--- src/rtl/if_id_if.sv ---
// Fetch-to-decode handshake bundle for the IF/ID buffer.
interface if_id_if;
    logic        if_valid;
    logic [31:0] if_pc;
    logic [31:0] im_dataout;
    logic        if_ready;
    logic        flush;
    logic        id_valid;
    logic [31:0] id_pc;
    logic [31:0] id_instr;
    logic        id_ready;
    logic [15:0] stall_cnt;

    // Buffer side
    modport slave (
        input  if_valid, if_pc, im_dataout, flush, id_ready,
        output if_ready, id_valid, id_pc, id_instr, stall_cnt
    );

    // Fetch/decode (environment) side
    modport master (
        output if_valid, if_pc, im_dataout, flush, id_ready,
        input  if_ready, id_valid, id_pc, id_instr, stall_cnt
    );
endinterface

--- src/rtl/if_id_buffer.sv ---
// IF/ID pipeline buffer: circular FIFO of {pc, instr} between fetch and decode,
// with flush and a saturating back-pressure counter.
module if_id_buffer #(
    parameter int unsigned DEPTH = 2,
    parameter logic [31:0] NOP   = 32'b0
) (
    input  logic    clk,
    input  logic    rst,
    if_id_if.slave  bus
);

    localparam int unsigned PTR_W = (DEPTH > 1) ? $clog2(DEPTH) : 1;
    localparam int unsigned CNT_W = PTR_W + 1;

    logic [63:0]      r_mem [DEPTH];
    logic [PTR_W-1:0] r_wr_ptr;
    logic [PTR_W-1:0] r_rd_ptr;
    logic [CNT_W-1:0] r_count;
    logic             r_id_valid;
    logic             r_if_ready;
    logic [15:0]      r_stall_cnt;

    logic             w_push;
    logic             w_pop;
    logic             w_stall;
    logic [CNT_W-1:0] w_count_nxt;

    // Handshake qualifiers use only registered readiness, so no input-to-ready path exists
    assign w_push  = bus.if_valid & r_if_ready & ~bus.flush;
    assign w_pop   = r_id_valid & bus.id_ready & ~bus.flush;
    assign w_stall = bus.if_valid & ~r_if_ready & ~bus.flush;

    // Next occupancy: flush wins, otherwise +1 / -1 / hold
    always_comb begin
        w_count_nxt = r_count;
        if (bus.flush) begin
            w_count_nxt = '0;
        end else if (w_push && !w_pop) begin
            w_count_nxt = r_count + CNT_W'(1);
        end else if (w_pop && !w_push) begin
            w_count_nxt = r_count - CNT_W'(1);
        end
    end

    // Pointers, occupancy and the registered valid/ready flags
    always_ff @(posedge clk or posedge rst) begin
        if (rst) begin
            r_wr_ptr   <= '0;
            r_rd_ptr   <= '0;
            r_count    <= '0;
            r_id_valid <= 1'b0;
            r_if_ready <= 1'b1;
        end else begin
            r_count    <= w_count_nxt;
            r_id_valid <= (w_count_nxt != '0);
            r_if_ready <= (w_count_nxt != CNT_W'(DEPTH));
            if (bus.flush) begin
                r_wr_ptr <= '0;
                r_rd_ptr <= '0;
            end else begin
                if (w_push) r_wr_ptr <= r_wr_ptr + PTR_W'(1);
                if (w_pop)  r_rd_ptr <= r_rd_ptr + PTR_W'(1);
            end
        end
    end

    // Entry storage; contents are masked by id_valid so they need no reset
    always_ff @(posedge clk) begin
        if (w_push) begin
            r_mem[r_wr_ptr] <= {bus.if_pc, bus.im_dataout};
        end
    end

    // Saturating count of cycles where fetch was held off
    always_ff @(posedge clk or posedge rst) begin
        if (rst) begin
            r_stall_cnt <= '0;
        end else if (w_stall && (r_stall_cnt != 16'hFFFF)) begin
            r_stall_cnt <= r_stall_cnt + 16'd1;
        end
    end

    assign bus.if_ready  = r_if_ready;
    assign bus.id_valid  = r_id_valid;
    assign bus.id_pc     = r_id_valid ? r_mem[r_rd_ptr][63:32] : 32'b0;
    assign bus.id_instr  = r_id_valid ? r_mem[r_rd_ptr][31:0]  : NOP;
    assign bus.stall_cnt = r_stall_cnt;

endmodule

--- src/flat_wrapper.sv ---
// flat-port wrapper written by rule: the top's interface ports become plain ports
module if_id_buffer_flat 
#(
    parameter int unsigned DEPTH = 2,
    parameter logic [31:0] NOP   = 32'b0
)
  (clk, rst, bus_if_valid, bus_if_pc, bus_im_dataout, bus_flush, bus_id_ready, bus_if_ready, bus_id_valid, bus_id_pc, bus_id_instr, bus_stall_cnt);
  if_id_if bus_i ();
  input  logic clk;
  input  logic rst;
  input wire logic [$bits(bus_i.if_valid)-1:0] bus_if_valid;
  input wire logic [$bits(bus_i.if_pc)-1:0] bus_if_pc;
  input wire logic [$bits(bus_i.im_dataout)-1:0] bus_im_dataout;
  input wire logic [$bits(bus_i.flush)-1:0] bus_flush;
  input wire logic [$bits(bus_i.id_ready)-1:0] bus_id_ready;
  output wire logic [$bits(bus_i.if_ready)-1:0] bus_if_ready;
  output wire logic [$bits(bus_i.id_valid)-1:0] bus_id_valid;
  output wire logic [$bits(bus_i.id_pc)-1:0] bus_id_pc;
  output wire logic [$bits(bus_i.id_instr)-1:0] bus_id_instr;
  output wire logic [$bits(bus_i.stall_cnt)-1:0] bus_stall_cnt;
  assign bus_i.if_valid = bus_if_valid;
  assign bus_i.if_pc = bus_if_pc;
  assign bus_i.im_dataout = bus_im_dataout;
  assign bus_i.flush = bus_flush;
  assign bus_i.id_ready = bus_id_ready;
  assign bus_if_ready = bus_i.if_ready;
  assign bus_id_valid = bus_i.id_valid;
  assign bus_id_pc = bus_i.id_pc;
  assign bus_id_instr = bus_i.id_instr;
  assign bus_stall_cnt = bus_i.stall_cnt;
  if_id_buffer #(.DEPTH(DEPTH), .NOP(NOP)) u_core (.clk(clk), .rst(rst), .bus(bus_i));
endmodule
--- config.mk ---
export PLATFORM = asap7
export DESIGN_NAME = if_id_buffer_flat
export DESIGN_NICKNAME = d
export VERILOG_FILES = /design/src/rtl/if_id_if.sv /design/src/rtl/if_id_buffer.sv /design/src/flat_wrapper.sv
export SDC_FILE = /design/constraint.sdc
export NUM_CORES = 1
export LEC_CHECK = 0
export BUFFER_PORTS_ARGS = -buffer_cell BUFx4_ASAP7_75t_R
export CAP_MARGIN = 10
export CORE_UTILIZATION = 55
export CORNER = TC
export DETAILED_ROUTE_END_ITERATION = 8
export PLACE_DENSITY_LB_ADDON = 0.3
export SLEW_MARGIN = 20
export SYNTH_ARGS = -nofsm -noshare
export SYNTH_HDL_FRONTEND = slang
export SYNTH_SLANG_ARGS = --single-unit
--- constraint.sdc ---
# times in ps, capacitances in fF
create_clock -name clk -period 340 [get_ports clk]
set_input_delay 34 -clock clk [delete_from_list [all_inputs] [get_ports clk]]
set_output_delay 34 -clock clk [all_outputs]
set_load 1 [all_outputs]
# == Word-level counts from Yosys, hierarchy flattened ==
# Memory sizes are Yosys's and may differ from the RTL's.
# Index checks and enable logic that the tools add are counted.
# totals
elab_cells,41
mem_bits_rw,128
out_inout_bits,82
register_bits,22
memories,1
# op_classes
n_eq_ne,2
n_bitwise,8
reduce_logical,8
addsub,5
mux,11
# memory_table
name,words,width,read_ports,rd_ports_with_merged_regs,wr,line_no,rtl
u_core.r_mem,2,64,1,0,1,if_id_buffer.sv:15,logic [63:0] r_mem [DEPTH];
# op_table
cell,n
32-bit two-way mux,2
"16-bit by 1-bit adder with 16-bit output, second input constant",1
"16-bit inequality test, second input constant",1
1-bit bitwise AND,6
1-bit two-way mux,6
2-bit two-way mux,3
2-bit nonzero test,3
1-bit logical AND,3
"1-bit adder, second input constant",2
"2-bit by 1-bit adder with 2-bit output, second input constant",1
1-bit logical NOT,2
"2-bit inequality test, second input constant",1
1-bit inverter,2
"2-bit by 1-bit subtractor with 2-bit output, second input constant",1

# == Depth between registers and ports, before layout ==
# Gate-level depths: netlist (run 1).
# logic_depth
ltp_word,8
ltp_mapped,7
depth_no_buf,5

# == Least setup slack after synthesis (run 1) ==
# No wires, ideal clock.
# synth_path
kind,reg-to-reg
start,"register u_core.r_stall_cnt[4], in the netlist u_core.bus.stall_cnt[4]"
end,"register u_core.r_stall_cnt[10], in the netlist u_core.bus.stall_cnt[10]"
stages_incl_launch_ff,6
t_arrival_ps,253.3
path_slack_ps,61.5
path_buffers,0
period_less_slack_ps,278.5
path_cell_list,DFFASRHQNx1 -> OR5x1 -> OR4x2 -> NAND2x2 -> OR5x1 -> XNOR2x1
# synth_via
elab_chain_len,2
word_cells_on_any_way,3
classes_between,add/sub (1); eq/ne (1); reduce/logical (1)
# synth_rtl
item,line_no,rtl
from (decl),if_id_buffer.sv:21,logic [15:0] r_stall_cnt;
from (signal assigned),if_id_buffer.sv:79,r_stall_cnt <= r_stall_cnt + 16'd1;
"parallel branches: the longest is 2 deep, another holds 16-bit by 1-bit adder with 16-bit output",--,
# Several ways; the timed one is not identified.
# A chain may end at the register's enable or synchronous reset.

# == Worst setup path in the final report (run 1) ==
# layout_path
start,register u_core.r_rd_ptr
end,output bus_id_instr[9]
# layout_via
elab_chain_len,2
# layout_rtl
item,line_no,rtl
from (decl),if_id_buffer.sv:17,logic [PTR_W-1:0] r_rd_ptr;
from (signal assigned),if_id_buffer.sv:62,if (w_pop) r_rd_ptr <= r_rd_ptr + PTR_W'(1);
memory 2 x 64 bit,--,
32-bit two-way mux,if_id_buffer.sv:86,assign bus.id_instr = r_id_valid ? r_mem[r_rd_ptr][31:0] : NOP;
to (decl),flat_wrapper.sv:19,output wire logic [$bits(bus_i.id_instr)-1:0] bus_id_instr;
# No other way between the ends.

==> impl_metrics.toml, run 1 <==
[outcome]
status = "finished with violations"
violations = "setup timing"

[routing]
drc_errors = 0
drtIter0Drc = 202
avgRoutedWirePerCell_microns = 1.72
wirelength_microns = 1930
ant_nets = 0
vias_per_cell = 6.46
drt_pass1_iterations = 4
via_count = 7245

[clock_network]
cts_tree = "built"
clock_latency_ps = 82
cts_buffer_depth = 2
cts.sinks = 150
cts_buffers = 17
clkSlewWorstSetupHoldPaths_ps = 16
h-tree-depth = 4
root_buffer = "BUFx4"

[sta]
skew_ps = 5.45
max_slew.worst_pin.slew_ps = 191
layout_setup_ws_ps = -30.8
final_hold_viol_count = 0
fin_crit_ps = 371
min_period_over_period_pct = 109
maxSlewViolCount = 0
timing.slew.headroom_pct = 40.2
hold_slack_ps = 2.28
fmax_mhz = 2700
setup_viol = 27

[global_route]
grt_usage_pct = 10.3
grt.overflow.total = 0
grt_pass1_wl_microns = 3180
grt_pass1_vias = 7194
grt_max_degree = 80

[logic_synthesis]
ys_seq_elements = 150
ys_types = 27
avgSynthCellArea_sq_um = 0.131
yosysTopAreaCell = "DFFHQNx1"
synth_area_sq_um = 96.0
ys_warn_count = 1
ys_top_cells_by_area = "DFFHQNx1 39%, NOR2x1 12%, AO21x1 12%, DFFASRHQNx1 8.7%, OA211x2 7.8%"
ys_async_sr_fraction_pct = 14.7
synth_flop_cell = "DFFHQNx1"
synth_cells = 735
synth_top_area_share_pct = 38.9
yosysSeqAreaShare_pct = 47.6

[setup_path]
cp_slowest_cell = "DFFASRHQNx1"
max_stage_delay_ps = 67
critPathLaunch = "u_core.r_rd_ptr$_DFFE_PP0P_"
endpoint_kind = "output port"
required_ps = 306
cp_data_arrival_time_ps = 337
critPathKind = "reg -> out"
path_max_fanout = 75
path_cells = "BUFx12 -> NAND2x2 -> OA211x2 -> BUFx4"
r2r-start = "u_core.bus.stall_cnt[4]$_DFFE_PP0P_"
cp-start-kind = "flip-flop"

[pwr]
comb_power_share_pct = 37.1
p_seq_share_pct = 43.7
p_sw_mw = 0.720
switching_share_pct = 29.7
p_leak_nw = 114
peakVddDrop_uv = 6090
p_int_mw = 1.70
pwr-share-clk_pct = 19.2
power_density_nw_per_um2 = 19000

[final_layout]
area_growth_pct = 32.5
antenna_cells = 0
nets = 1083
fillers = 780
postLayoutCoreUtil_pct = 74.5
layout_common_cells = "152 x BUFx4, 134 x BUFx2, 132 x NOR2x1"
design_area_sq_um = 127
layout_commonest_cell = "BUFx4"
layout-drive-gt1-share_pct = 39.8

[worst_hold_path]
hold_class = "in -> async"

[place]
placed_area_sq_um = 112
pre_cts_ws_ps = 46.6
port_buffers = 150
dp_hpwl_microns = 1260
place_congestion = 0.543

[floorplan]
ioPinCount = 151
die-area_sq_um = 231
dieHeight_microns = 15.2
core-area_sq_um = 171
fp.dieW_microns = 15.2
rows = 48
start_util_pct = 56.2

[run]
maxCapViolCount = 0
sequential cells by signal (all words and copies together), names as in the netlist:
name and cells:
u_core.r_count 2, u_core.r_wr_ptr 1, u_core.bus.id_valid 1, u_core.bus.stall_cnt 16, u_core.bus.if_ready 1, u_core.r_mem 128
u_core.r_rd_ptr 1
area by class of cell:
type                            count  area [sq um]  area share [%]
Sequential cell                   150          45.7            35.9
Multi-Input combinational cell    445          42.7            33.6
Timing Repair Buffer              288          26.2            20.6
Clock buffer                       29          4.84            3.81
Inverter                           90          3.95            3.11
Tap cell                           96          2.80            2.20
Tie cell                           22         0.962           0.757
Clock inverter                      1        0.0729          0.0573
cells by family after synthesis:
logic type	Yosys count	synth area share, %
AO/OA/AOI/OAI	203	20.7
XOR/XNOR	14	2.40
buffers and inverters	139	8.01
flip-flops	150	47.6
other	1	0.0456
AND/OR/NAND/NOR	228	21.2
worst paths after layout:
kind / to / slack [ps] / cells past startpoint
max: bus_id_instr[9] / -31 / 4
max reg2reg: u_core.bus.stall_cnt[10]$_DFFE_PP0P_ / 45 / 5
min in group clk: u_core.r_wr_ptr$_DFFE_PP0P_ / 5 / 4
min reg2reg: u_core.bus.stall_cnt[15]$_DFFE_PP0P_ / 66 / 1
max in group asynchronous: u_core.bus.if_ready$_DFF_PP1_ / 250 / 2
min: u_core.bus.stall_cnt[12]$_DFFE_PP0P_ / 2 / 2
per-layer routing:
metal	vias up	global-route usage, %	routed length [microns]	part of all wire, %
M6	0	0	0	0
M2	3795	21.5	670	35
M7	-	0	0	0
M3	440	21.7	983	51
M4	97	3.68	191	9.9
M5	0	3.63	83	4.3
M1	2913	-	-	-
cells in the mapped netlist (3+ instances only):
cell type	number
BUFx3	12
AND3x1	3
INVx1	90
AND2x2	5
NAND2x1	66
OA21x2	4
DFFHQNx1	128
XNOR2x1	4
AOI21x1	3
OR4x1	4
NOR2x1	132
AND5x1	3
AO21x1	128
OAI21x1	3
XNOR2x2	8
BUFx2	37
DFFASRHQNx1	22
OA211x2	64
OR3x1	7
power groups by stage:
stage	Clock, mW	Combinational [mW]	Sequential (mW)
floorplan	0	0.653	1.05
global route	0.483	0.945	1.07
CTS	0.468	0.893	1.06
finish	0.466	0.898	1.06
global placement	0	0.848	1.06
detailed placement	0	0.863	1.07
timing repair:
action / CTS / global route
endpoints found under the hold margin: 130 / 1
hold buffers: 129 / 1
setup endpoints to repair: 20 / 34
gates resized for setup: 1 / 7
setup buffers: 0 / 0
metrics by stage:
| step | instances | setup TNS (ps) | total power [mW] |
|---|---|---|---|
| after floorplan | 756 | 0 | 1.71 |
| after global placement | 961 | 0 | 1.91 |
| after detailed placement | 961 | 0 | 1.93 |
| after CTS | 1120 | 0 | 2.42 |
| after global routing | 1121 | -597 | 2.50 |
| final | 1121 | -579 | 2.42 |
critical path, delay by kind of cell, from the launching register on:
kind | cells | cell delay, ps
AO/OA/AOI/OAI | 1 | 34
buffers and inverters | 2 | 65
flip-flops | 1 | 67
AND/OR/NAND/NOR | 1 | 38
Note: power is estimated with default switching activity, not from simulation.
==> inputs of run 2 (changes only) <==
--- a/config.mk
+++ b/config.mk
@@ -10,7 +10,9 @@
 export CORE_UTILIZATION = 55
 export CORNER = TC
 export DETAILED_ROUTE_END_ITERATION = 8
+export MAX_ROUTING_LAYER = M5
 export PLACE_DENSITY_LB_ADDON = 0.3
+export RECOVER_POWER = 25
 export SLEW_MARGIN = 20
 export SYNTH_ARGS = -nofsm -noshare
 export SYNTH_HDL_FRONTEND = slang
==> run 2 against run 1 <==
  * Cell count up 0.18%
  * Cell area up 1.4%
  * Clock skew down 0.17 ps
  * Critical path depth unchanged
  * Highest routed layer unchanged
  * Via count down 1.4%
  * Die area unchanged
  * Core utilization up 1.0 points
  * Sequential share of layout area down 0.50 points
  * The run still ends with setup timing unresolved
==> impl_metrics.toml, run 2 (synthesized netlist as in run 1, its figures left out) <==
[outcome]
status = "finished with violations"
violations = "setup timing"

[global_route]
grt.overflow.total = 0
grt_pass1_vias = 7147
grt_pass1_wl_microns = 3180
grt_usage_pct = 13.5
grt_max_degree = 80

[sta]
rsz0062_at_grt = "true"
max_slew.worst_pin.slew_ps = 252
min_period_over_period_pct = 106
skew_ps = 5.27
fin_crit_ps = 361
final_hold_viol_count = 0
timing.slew.headroom_pct = 21.3
maxSlewViolCount = 0
fmax_mhz = 2770
setup_viol = 26
layout_setup_ws_ps = -21.3

[final_layout]
layout_common_cells = "152 x BUFx4, 132 x NOR2x1, 131 x BUFx2"
largest_reg_flops = 128
antenna_cells = 0
layout_commonest_cell = "BUFx4"
finalNonFillerCells = 1123
fillers = 762
area_growth_pct = 34.3
layout-drive-gt1-share_pct = 40.0
largest-register = "u_core.r_mem"
nets = 1083
design_area_sq_um = 129

[setup_path]
path_cells = "BUFx16f -> NAND2x1 -> OA211x2 -> BUFx4"
endpoint_kind = "output port"
max_stage_delay_ps = 74
r2r_cells = 5
worst-path-buf-inv = 2
crit_cells = 4
crit_family = "flip-flops"
cp_slowest_cell = "DFFASRHQNx1"
path_max_fanout = 75
critPathKind = "reg -> out"
cp-start-kind = "flip-flop"
required_ps = 306
cp_data_arrival_time_ps = 327

[floorplan]
dieHeight_microns = 15.2
die-area_sq_um = 231
rows = 48
core-area_sq_um = 171
fp.dieW_microns = 15.2
ioPinCount = 151
start_util_pct = 56.2

[routing]
drc_errors = 0
drt_pass1_iterations = 3
ant_nets = 0
drtIter0Drc = 236
vias_per_cell = 6.36
wirelength_microns = 1910
via_count = 7142
avgRoutedWirePerCell_microns = 1.70

[pwr]
p_leak_nw = 117
peakVddDrop_uv = 7300
power_density_nw_per_um2 = 19900

[clock_network]
cts_buffers = 17
h-tree-depth = 4
root_buffer = "BUFx4"
cts.sinks = 150
cts_tree = "built"
clkSlewWorstSetupHoldPaths_ps = 15
clock_latency_ps = 83
cts_buffer_depth = 2

[place]
dp_cells = 961
dp_hpwl_microns = 1260
placed_area_sq_um = 112
port_buffers = 150
pre_cts_ws_ps = 46.9
place_congestion = 0.588

[worst_hold_path]
hold_class = "in -> async"

[run]
maxCapViolCount = 0
-- run 2: changes by cell type in the layout (fill, tap and decap cells not counted), sizes merged --
cell	delta
INV	+3
BUF	-1
-- run 2: worst paths after layout --
| kind | from | end | slack (ps) |
|---|---|---|---|
| min | rst | u_core.bus.stall_cnt[12]$_DFFE_PP0P_ | 2 |
| max in group asynchronous | rst | u_core.bus.if_ready$_DFF_PP1_ | 253 |
| max | u_core.r_rd_ptr$_DFFE_PP0P_ | bus_id_instr[21] | -21 |
| max reg2reg | u_core.bus.if_ready$_DFF_PP1_ | u_core.r_mem[0][16]$_DFFE_PP_ | -2 |
| min in group clk | bus_if_pc[29] | u_core.r_mem[1][61]$_DFFE_PP_ | 14 |
| min reg2reg | u_core.bus.stall_cnt[15]$_DFFE_PP0P_ | u_core.bus.stall_cnt[15]$_DFFE_PP0P_ | 64 |
-- run 2: metrics by stage --
step                      util (%)  hold WS [ps]  total power [mW]  TNS, ps
after floorplan                  -          42.2              1.71        0
final                         75.5          2.01              2.56     -306
after global routing          75.5          3.01              2.64    -37.8
after global placement        65.9          61.6              1.91        0
after CTS                     75.3         0.651              2.56        0
after detailed placement      65.9          65.1              1.93        0
-- run 2: where the power goes --
group          switching [mW]  internal (mW)  total, mW
Clock                   0.205          0.404      0.609
Combinational           0.366          0.531      0.898
Sequential              0.167          0.888       1.05
Total                   0.738           1.82       2.56
-- run 2: area by class of cell --
cell class | instances | area [sq um] | area share (%)
tie | 22 | 0.962 | 0.746
sequential | 150 | 45.7 | 35.4
clock inverter | 4 | 0.350 | 0.271
timing repair buffer | 288 | 26.0 | 20.2
inverter | 90 | 3.95 | 3.06
clock buffer | 28 | 6.42 | 4.98
tap | 96 | 2.80 | 2.17
multi-input combinational | 445 | 42.7 | 33.2
-- run 2: what timing repair did --
action	in CTS	in global routing
endpoints found under the setup margin	32	32
hold buffers	129	1
hold endpoints to repair	130	2
resized for setup	1	7
setup buffers	0	0
-- run 2: per-layer routing --
metal | vias to the layer above | track usage [%] | wire length (microns)
M1 | 2917 | - | -
M2 | 3750 | 21.8 | 685
M3 | 381 | 21.6 | 966
M4 | 94 | 3.44 | 178
M5 | 0 | 3.72 | 84
M6 | 0 | - | 0
M7 | - | - | 0
-- run 2: worst reg2reg max path, stage by stage, from the launching register on --
cell and delay (ps):
DFFASRHQNx1 70, OR3x1 52, NOR2x1 20, BUFx4 75
NOR2x1 89, AO21x1 29
